### src/rtl/alu_muldiv_seq.sv
// Iterative multiply/divide unit for MULT/MULTU/DIV/DIVU: sign-magnitude entry,
// WIDTH radix-2 iterations, then sign correction into the HI/LO registers.
module alu_muldiv_seq #(
  parameter int WIDTH = 32
) (
  input  logic             clk,
  input  logic             rst,
  input  logic             start,
  input  logic [1:0]       op,
  input  logic [WIDTH-1:0] A,
  input  logic [WIDTH-1:0] B,
  output logic             busy,
  output logic             done,
  output logic [WIDTH-1:0] HI,
  output logic [WIDTH-1:0] LO,
  output logic             div_zero
);

  localparam int CW = $clog2(WIDTH);
  localparam int W2 = 2 * WIDTH;
  localparam logic [CW-1:0] LAST = CW'(WIDTH - 1);

  // Handshake: start is taken only when busy is low (IDLE); done pulses one
  // cycle when HI/LO/div_zero change. No back-pressure on the result side.
  typedef enum logic [1:0] {IDLE, RUN, FIX} state_t;
  state_t state, state_next;

  logic [CW-1:0]    cnt;
  logic             is_div, sign_a, sign_b;
  logic [WIDTH-1:0] a_orig, mag_a, mag_b;
  logic [W2-1:0]    acc;

  logic             in_sa, in_sb;
  logic [WIDTH-1:0] in_mag_a, in_mag_b;
  logic [WIDTH:0]   mul_sum, rem_shift, div_diff;
  logic [W2-1:0]    mul_next, div_next, prod_fix;
  logic             neg_q;
  logic [WIDTH-1:0] quo_fix, rem_fix;

  always_comb begin
    in_sa    = ~op[0] & A[WIDTH-1];
    in_sb    = ~op[0] & B[WIDTH-1];
    in_mag_a = (A ^ {WIDTH{in_sa}}) + WIDTH'(in_sa);
    in_mag_b = (B ^ {WIDTH{in_sb}}) + WIDTH'(in_sb);
  end

  // Multiply adds into the upper half and shifts right; divide shifts the
  // dividend out of the lower half while quotient bits shift in behind it.
  always_comb begin
    mul_sum   = {1'b0, acc[W2-1:WIDTH]} + {1'b0, (acc[0] ? mag_b : '0)};
    mul_next  = {mul_sum, acc[WIDTH-1:1]};
    rem_shift = {acc[W2-1:WIDTH], acc[WIDTH-1]};
    div_diff  = rem_shift - {1'b0, mag_b};
    div_next  = div_diff[WIDTH] ? {rem_shift[WIDTH-1:0], acc[WIDTH-2:0], 1'b0}
                                : {div_diff[WIDTH-1:0], acc[WIDTH-2:0], 1'b1};
  end

  always_comb begin
    neg_q    = sign_a ^ sign_b;
    prod_fix = (acc ^ {W2{neg_q}}) + W2'(neg_q);
    quo_fix  = (acc[WIDTH-1:0] ^ {WIDTH{neg_q}}) + WIDTH'(neg_q);
    rem_fix  = (acc[W2-1:WIDTH] ^ {WIDTH{sign_a}}) + WIDTH'(sign_a);
  end

  always_ff @(posedge clk) begin
    if (!rst) state <= IDLE;
    else      state <= state_next;
  end

  always_comb begin
    state_next = state;
    busy       = 1'b0;
    case (state)
      IDLE: if (start) state_next = RUN;
      RUN: begin
        busy = 1'b1;
        if (cnt == LAST) state_next = FIX;
      end
      FIX: begin
        busy       = 1'b1;
        state_next = IDLE;
      end
      default: state_next = IDLE;
    endcase
  end

  always_ff @(posedge clk) begin
    if (!rst) begin
      cnt      <= '0;
      is_div   <= 1'b0;
      sign_a   <= 1'b0;
      sign_b   <= 1'b0;
      a_orig   <= '0;
      mag_a    <= '0;
      mag_b    <= '0;
      acc      <= '0;
      HI       <= '0;
      LO       <= '0;
      div_zero <= 1'b0;
      done     <= 1'b0;
    end else begin
      done <= 1'b0;
      case (state)
        IDLE: if (start) begin
          is_div <= op[1];
          sign_a <= in_sa;
          sign_b <= in_sb;
          a_orig <= A;
          mag_a  <= in_mag_a;
          mag_b  <= in_mag_b;
          acc    <= {{WIDTH{1'b0}}, in_mag_a};
          cnt    <= '0;
        end
        RUN: begin
          acc <= is_div ? div_next : mul_next;
          cnt <= cnt + 1'b1;
        end
        FIX: begin
          done <= 1'b1;
          if (!is_div) begin
            {HI, LO} <= prod_fix;
            div_zero <= 1'b0;
          end else if (mag_b == '0) begin
            HI       <= a_orig;
            LO       <= '1;
            div_zero <= 1'b1;
          end else begin
            HI       <= rem_fix;
            LO       <= quo_fix;
            div_zero <= 1'b0;
          end
        end
        default: ;
      endcase
    end
  end

endmodule

### config.mk
export PLATFORM = ihp-sg13g2
export DESIGN_NAME = alu_muldiv_seq
export DESIGN_NICKNAME = d
export VERILOG_FILES = /design/src/rtl/alu_muldiv_seq.sv
export SDC_FILE = /design/constraint.sdc
export NUM_CORES = 1
export LEC_CHECK = 0
export BUFFER_PORTS_ARGS = -buffer_cell sg13g2_buf_4
export CAP_MARGIN = 20
export CORE_AREA = 18 18 387 243
export DETAILED_ROUTE_END_ITERATION = 10
export DIE_AREA = 0 0 405 261
export GPL_TIMING_DRIVEN = 0
export MAX_ROUTING_LAYER = Metal4
export PLACE_DENSITY = 0.65
export SLEW_MARGIN = 10
export SYNTH_ARGS = -nofsm -noshare
export SYNTH_HDL_FRONTEND = slang
export SYNTH_SLANG_ARGS = --single-unit
### constraint.sdc
create_clock -name clk -period 3.05 [get_ports clk]
set_input_delay 0.4575 -clock clk [delete_from_list [all_inputs] [get_ports clk]]
set_output_delay 0.4575 -clock clk [all_outputs]
set_load 0.1 [all_outputs]
==> results of run 1 <==
through the flow:
step | hold WS [ns] | utilization
floorplan | 0.274 | -
global placement | 0.290 | 0.433
detailed placement | 0.292 | 0.449
CTS | 0.298 | 0.468
global route | 0.312 | 0.471
finish | 0.297 | 0.471
cell type report:
class | instances | area [sq um]
Fill cell | 5130 | 43500
Multi-Input combinational cell | 1944 | 19500
Sequential cell | 204 | 9990
Timing Repair Buffer | 308 | 3140
Buffer | 313 | 2660
Clock buffer | 33 | 1500
Tie cell | 204 | 1480
Inverter | 83 | 455
Clock inverter | 1 | 10.9
registers in the layout, indices dropped and copies added (netlist names), 2 cells and up:
register / count
cnt: 5
HI: 32
acc: 64
mag_b: 32
a_orig: 32
state: 2
LO: 32
timing repair:
| item | in CTS | in global routing |
|---|---|---|
| setup buffers | 2 | 11 |
| pin swaps | 4 | 6 |
| setup endpoints to repair | 34 | 32 |
| resized for setup | 19 | 19 |
layer usage:
metal | vias up | wire length (um)
Metal5 | - | 0
Metal4 | 0 | 4740
Metal3 | 851 | 57300
Metal2 | 9205 | 43200
Metal1 | 9614 | -
how the worst max path moves through the flow:
stage	endpoint	slack, ns	depth (start not counted)
floorplan	acc[29]	0.67	15
global placement	acc[61]	0.08	20
detailed placement	acc[61]	-0.39	22
CTS	HI[23]	0.01	17
global route	acc[61]	-0.05	23
finish	acc[61]	0.07	19
cells by family (layout without fill, tap and decap cells):
family,count (synthesis),count (layout),synth area share
buffers and inverters,396,738,0.0956
muxes,29,29,0.0162
xor gates and xnor gates,278,278,0.124
other,1,204,0.000223
DFF,204,204,0.308
AOI/OAI and AO/OA,717,717,0.216
and+or+nand+nor,920,920,0.240
Yosys cell counts, types with 28 or more instances:
library cell,number,share of area
buf_1,237,0.053
nor2_1,271,0.061
xor2_1,68,0.030
and2_1,30,0.0084
nand2b_1,49,0.014
mux2_1,29,0.016
a22oi_1,69,0.023
inv_1,81,0.014
nor3_1,63,0.018
nor2b_1,28,0.0078
a221oi_1,46,0.021
a21o_1,31,0.012
buf_2,49,0.014
dfrbpq_1,204,0.31
nor4_1,28,0.0094
nand2_1,286,0.064
nand3_1,49,0.014
o21ai_1,295,0.082
a21oi_1,273,0.076
xnor2_1,210,0.094
cells in the final DEF (no fill, tap or decap), types with 3 or more instances in the layout:
cell      synthesis  final
a21o_1           31     31
a21oi_1         273    270
a21oi_2           3      6
a221oi_1         46     46
a22oi_1          69     69
and2_1           30     30
and3_1           13     13
and4_1           14     14
buf_1           237    410
buf_16            1     34
buf_2            49     62
buf_4            19    140
buf_8             7      8
dfrbpq_1        204    204
inv_1            81     81
mux2_1           29     29
nand2_1         286    286
nand2b_1         49     49
nand3_1          49     49
nand3b_1         12     12
nand4_1          22     22
nor2_1          271    271
nor2b_1          28     28
nor2b_2           3      3
nor3_1           63     61
nor3_2            2      4
nor4_1           28     23
nor4_2            8     13
o21ai_1         295    295
or2_1            22     22
or3_1            11     11
or4_1             6      6
tiehi             1    204
xnor2_1         210    210
xor2_1           68     68
power groups by stage:
stage	combinational (mW)	sequential, mW	clock [mW]
floorplan	0.837	3.80	0
global placement	1.17	3.81	0
detailed placement	1.28	3.82	0
CTS	1.29	3.79	2.48
global route	1.46	3.79	2.58
finish	1.36	3.79	2.50
tightest hold or removal path, cell delays in order, from the launching register on:
cell      delay [ns]
dfrbpq_1        0.17
nand2_1         0.04
a21oi_1         0.05
==> metrics.yaml, run 1 <==
worst_hold_path:
  worst_hold_startpoint: "a_orig[29]"
  min_delay_path_depth: 2
  hold_end: "a_orig[29]"
  min_path_type: "flop to flop"
layout:
  antenna-diode-count: 0
  finalInstanceArea_sq_um: 38700
  stdcell_count: 3090
  nets: 3158
  layout-drive-gt1-share: 0.0893
  area_delta_synth_final_pct: 19.1
power_and_ir_drop:
  power_density_nw_per_um2: 198
  sequentialPowerShare: 0.495
  cellInternalPower_mw: 5.82
  power.ir.vdd_worst_uv: 4500
  combPwrFrac: 0.178
  power.share.switching: 0.239
  power.leakage_nw: 2880
  clockPowerShare: 0.327
  switching_power_mw: 1.83
  power.total_mw: 7.65
synth:
  postSynthCellCount: 2545
  avgSynthCellArea_sq_um: 12.8
  synth.yosys.warnings: 1
  ys_dominant_reg_cell: "dfrbpq_1"
  synth-seq-cells: 204
  netlist_area_sq_um: 32500
  seq_area_frac_synth: 0.308
  yosys.cell_types.count: 38
clock_tree:
  clock_tree_sinks: 204
  clockBufferDepth: 3
  clk_pin_slew_ns: 0.03
  cts_hold_repair.buffers: 0
  clockRootBuffer: "buf_16"
  worst_skew_pair.late_latency_ns: 0.27
  ctsHtreeMaxLevel: 2
  numCtsBuffers: 31
  clock_tree_from_tritoncts: "built"
timing:
  final_critical_path_share_of_the_clock_period: 0.976
  grt_setup_unrepaired: "true"
  maxSlewViolCount: 0
  slew_headroom: 0.802
  worst_pin_slew_ns: 0.496
  fanout_violations: 0
  post-route-worst-setup-slack_ns: 0.0728
  period_minus_slack_ns: 2.98
  setup_total_negative_slack_ns: 0
  clock.fmax_ghz: 0.336
  finalSetupViolations: 0
  hold_violations: 0
  clock_tree_skew_after_final_layout_ns: 0.0146
global_route:
  grt_usage: 0.174
  globalRoute.busiestLayer: "Metal2"
  grt_util_metal4: 0.00235
  first_global_vias: 19530
  grt_first_pass_wirelength_um: 153000
  metal3_usage: 0.249
  pin_count_of_the_biggest_net_entering_global_routing: 9
  global_route.overflow_total: 0
  gr-usage-metal2: 0.250
  number_of_antenna_violations_at_the_first_check_in_global_routing: 0
route:
  routed_wirelength_um: 105000
  viasPerCell: 6.37
  detail_route.drc_violations: 0
  ant_nets: 0
  drt_first_iter_violations: 1759
  detail_route.wl_per_cell_um: 34.1
  num_vias: 19670
  drt-pass1-iter-count: 5
place:
  place_worst_setup_slack_ns: -0.391
  placed_area_sq_um: 36900
  io_buffers: 113
  dp_cells: 3043
  dp.final_hpwl_um: 88500
  last_weighted_congestion_value_of_the_routability_driven_placer: 0.650
floorplan:
  core_area_sq_um: 82200
  design.portCount: 136
  starting_density: 0.395
  die-area_sq_um: 106000
  die_y_um: 261
  placement_rows: 59
  number_of_well_tap_cells_placed: 0
  floorplan.die.width_um: 405
setup_path:
  critPathBufInv: 9
  worstSetupStartpoint: "acc[0]"
  worst_r2r_endpoint: "acc[61]"
  required_ns: 3.15
  startpoint_type: "flop"
  worst_path_largest_cell_delay_ns: 0.18
  critPathKind: "flop to flop"
  reg2reg_setup_slack_ns: 0.07
  r2r_cells: 19
  critPathArrivalTime_ns: 3.08
  worstReg2RegStart: "acc[0]"
  worst_path_dominant_cell_family: "buffers and inverters"
  crit_path_end_kind: "flop"
  critical_path.max_fanout: 8
  critical-path-slowest-cell: "buf_2"
  worstPathCellList: "buf_4, buf_2, buf_2, buf_2, buf_2, buf_2, buf_2, buf_4, nand3b_1, a21o_1, buf_1, a21o_1, a22oi_1, nor4_2, o21ai_1, nand2_1, xnor2_1, a21o_1, nand4_1"
  cp_common_cell: "buf_2"
flow_run:
  drv_cap: 0
outcome:
  status: "complete, no violations"
(Power assumes the default switching activity.)
==> run 2, diff against run 1 <==
- clock period: 3.05 -> 3.5 ns (I/O delays scaled with it)
==> run 2 against run 1 <==
Against the previous run:
- total power is 13% lower
- register-to-register slack better by 0.096 ns
- sequential power is 13% lower
- combinational power is 14% lower
- setup slack better by 0.096 ns
- first-iteration DRC count is 11% lower
- clock power is 13% lower
- sequential cell count stayed put
- sequential share of layout area is 0.16 points higher
- non-clock buffer count is 12 lower
- wire length is 0.44% lower
- critical endpoint is now HI[23]
==> metrics.yaml, run 2 (synthesis gave the netlist of run 1 again) <==
timing:
  finalSetupViolations: 0  # unchanged
  final_critical_path_share_of_the_clock_period: 0.952  # -0.0244
  setup_total_negative_slack_ns: 0  # unchanged
  clock.fmax_ghz: 0.300  # -11%
  fanout_violations: 0  # unchanged
  slew_headroom: 0.815  # +0.0127
  post-route-worst-setup-slack_ns: 0.169  # +0.0962 ns
  worst_pin_slew_ns: 0.464  # -0.0320 ns
  grt_setup_unrepaired: "false"
  fin_hold_ws_ns: 0.297  # +0.0000630 ns
  clock_tree_skew_after_final_layout_ns: 0.0151  # +0.000488 ns
  period_minus_slack_ns: 3.33  # +0.354 ns
  hold_violations: 0  # unchanged
  maxSlewViolCount: 0  # unchanged
layout:
  layout-drive-gt1-share: 0.0819  # -0.00745
  antenna-diode-count: 0  # unchanged
  area_delta_synth_final_pct: 18.4
  largest_register_ff_count: 64  # unchanged
  nets: 3146  # -0.38%
  registers.top_by_ff_count: "acc"
  final_common_cell: "buf_1"
  layout_common_cells: "414 x buf_1, 295 x o21ai_1, 286 x nand2_1"
  fin_util: 0.468  # -0.00287
setup_path:
  crit_path_end_kind: "flop"
  critPathArrivalTime_ns: 3.47  # +0.39 ns
  startpoint_type: "flop"
  critPathKind: "flop to flop"
  r2r_cells: 17  # -2
  required_ns: 3.64  # +0.49 ns
  critical_path.max_fanout: 8  # unchanged
global_route:
  grt_usage: 0.174  # about the same
  grt_first_pass_wirelength_um: 153000  # about the same
  global_route.overflow_total: 0  # unchanged
  first_global_vias: 19529  # -0.0051%
  number_of_antenna_violations_at_the_first_check_in_global_routing: 0  # unchanged
  pin_count_of_the_biggest_net_entering_global_routing: 9  # unchanged
clock_tree:
  cts_hold_repair.buffers: 0  # unchanged
  clock_tree_from_tritoncts: "built"
  clk_pin_slew_ns: 0.03  # about the same
  clockRootBuffer: "buf_16"
  numCtsBuffers: 31  # unchanged
  ctsHtreeMaxLevel: 2  # unchanged
  clockBufferDepth: 3  # unchanged
  worst_skew_pair.late_latency_ns: 0.27  # about the same
  clock_tree_sinks: 204  # unchanged
route:
  detail_route.drc_violations: 0  # unchanged
  drt_first_iter_violations: 1564  # -11%
  routed_wirelength_um: 105000  # -0.44%
  drt-pass1-iter-count: 6  # +1
  num_vias: 19531  # -0.71%
  ant_nets: 0  # unchanged
  viasPerCell: 6.35  # -0.32%
  detail_route.wl_per_cell_um: 34.0  # about the same
floorplan:
  core_area_sq_um: 82200  # unchanged
  floorplan.die.width_um: 405  # unchanged
  die_y_um: 261  # unchanged
  starting_density: 0.395  # unchanged
  placement_rows: 59  # unchanged
  die-area_sq_um: 106000  # unchanged
  design.portCount: 136  # unchanged
  number_of_well_tap_cells_placed: 0  # unchanged
power_and_ir_drop:
  power.ir.vdd_worst_uv: 3920  # -13%
  power.leakage_nw: 2890  # +0.38%
  power.total_mw: 6.64  # -13%
  power_density_nw_per_um2: 173  # -13%
worst_hold_path:
  min_path_type: "flop to flop"
  min_delay_path_depth: 2  # unchanged
place:
  dp.final_hpwl_um: 88500  # unchanged
  last_weighted_congestion_value_of_the_routability_driven_placer: 0.650  # unchanged
  place_worst_setup_slack_ns: 0.0593  # +0.450 ns
  io_buffers: 113  # unchanged
outcome:
  status: "complete, no violations"
flow_run:
  drv_cap: 0  # unchanged
[run 2: final cells by class]
cell class,instances,area [sq um]
timing repair buffer,296,2980
inverter,83,455
buffer,313,2650
fill,5142,43700
multi-input combinational,1944,19400
tie,204,1480
clock buffer,33,1500
clock inverter,1,10.9
sequential,204,9990
[run 2: path summary, 6_finish.rpt]
| path | end | slack [ns] | startpoint |
|---|---|---|---|
| max | HI[23] | 0.17 | sign_a |
| min | a_orig[29] | 0.30 | a_orig[29] |
| max reg2reg | HI[23] | 0.17 | sign_a |
| min reg2reg | a_orig[29] | 0.30 | a_orig[29] |
[run 2: critical path, cell delays in order (launching register included)]
cell	delay [ns]
dfrbpq_1	0.17
buf_2	0.09
xnor2_1	0.09
buf_2	0.14
buf_1	0.30
buf_1	0.24
buf_1	0.30
xnor2_1	0.18
nor3_1	0.26
and3_1	0.25
nand4_1	0.23
nand2b_1	0.18
o21ai_1	0.13
xnor2_1	0.12
o21ai_1	0.14
nor2_1	0.26
a21oi_1	0.07
nor2_1	0.06
[run 2: power breakdown]
group / switching [mW] / total, mW / internal (mW)
clock: 0.797 / 2.17 / 1.37
combinational: 0.763 / 1.17 / 0.407
sequential: 0.0264 / 3.30 / 3.27
[run 2: what timing repair did]
item,4_1_cts,5_1_grt
endpoints found under the setup margin,0,22
resized for setup,0,7
setup buffers,0,1
[run 2: routing by layer]
metal	GRT usage	wire [um]	vias up	part of all wire
Metal1	-	-	9597	-
Metal2	0.250	43000	9138	0.41
Metal3	0.249	57200	796	0.55
Metal4	0.00235	4590	0	0.044
Metal5	-	0	-	0
[run 2: metrics by stage]
stage          cell area, sq um  instances
6_report                  38500       3078
3_5_place_dp              36900       3043
3_3_place_gp              35600       2861
4_1_cts                   38400       3077
2_1_floorplan             34000       2748
5_1_grt                   38500       3078
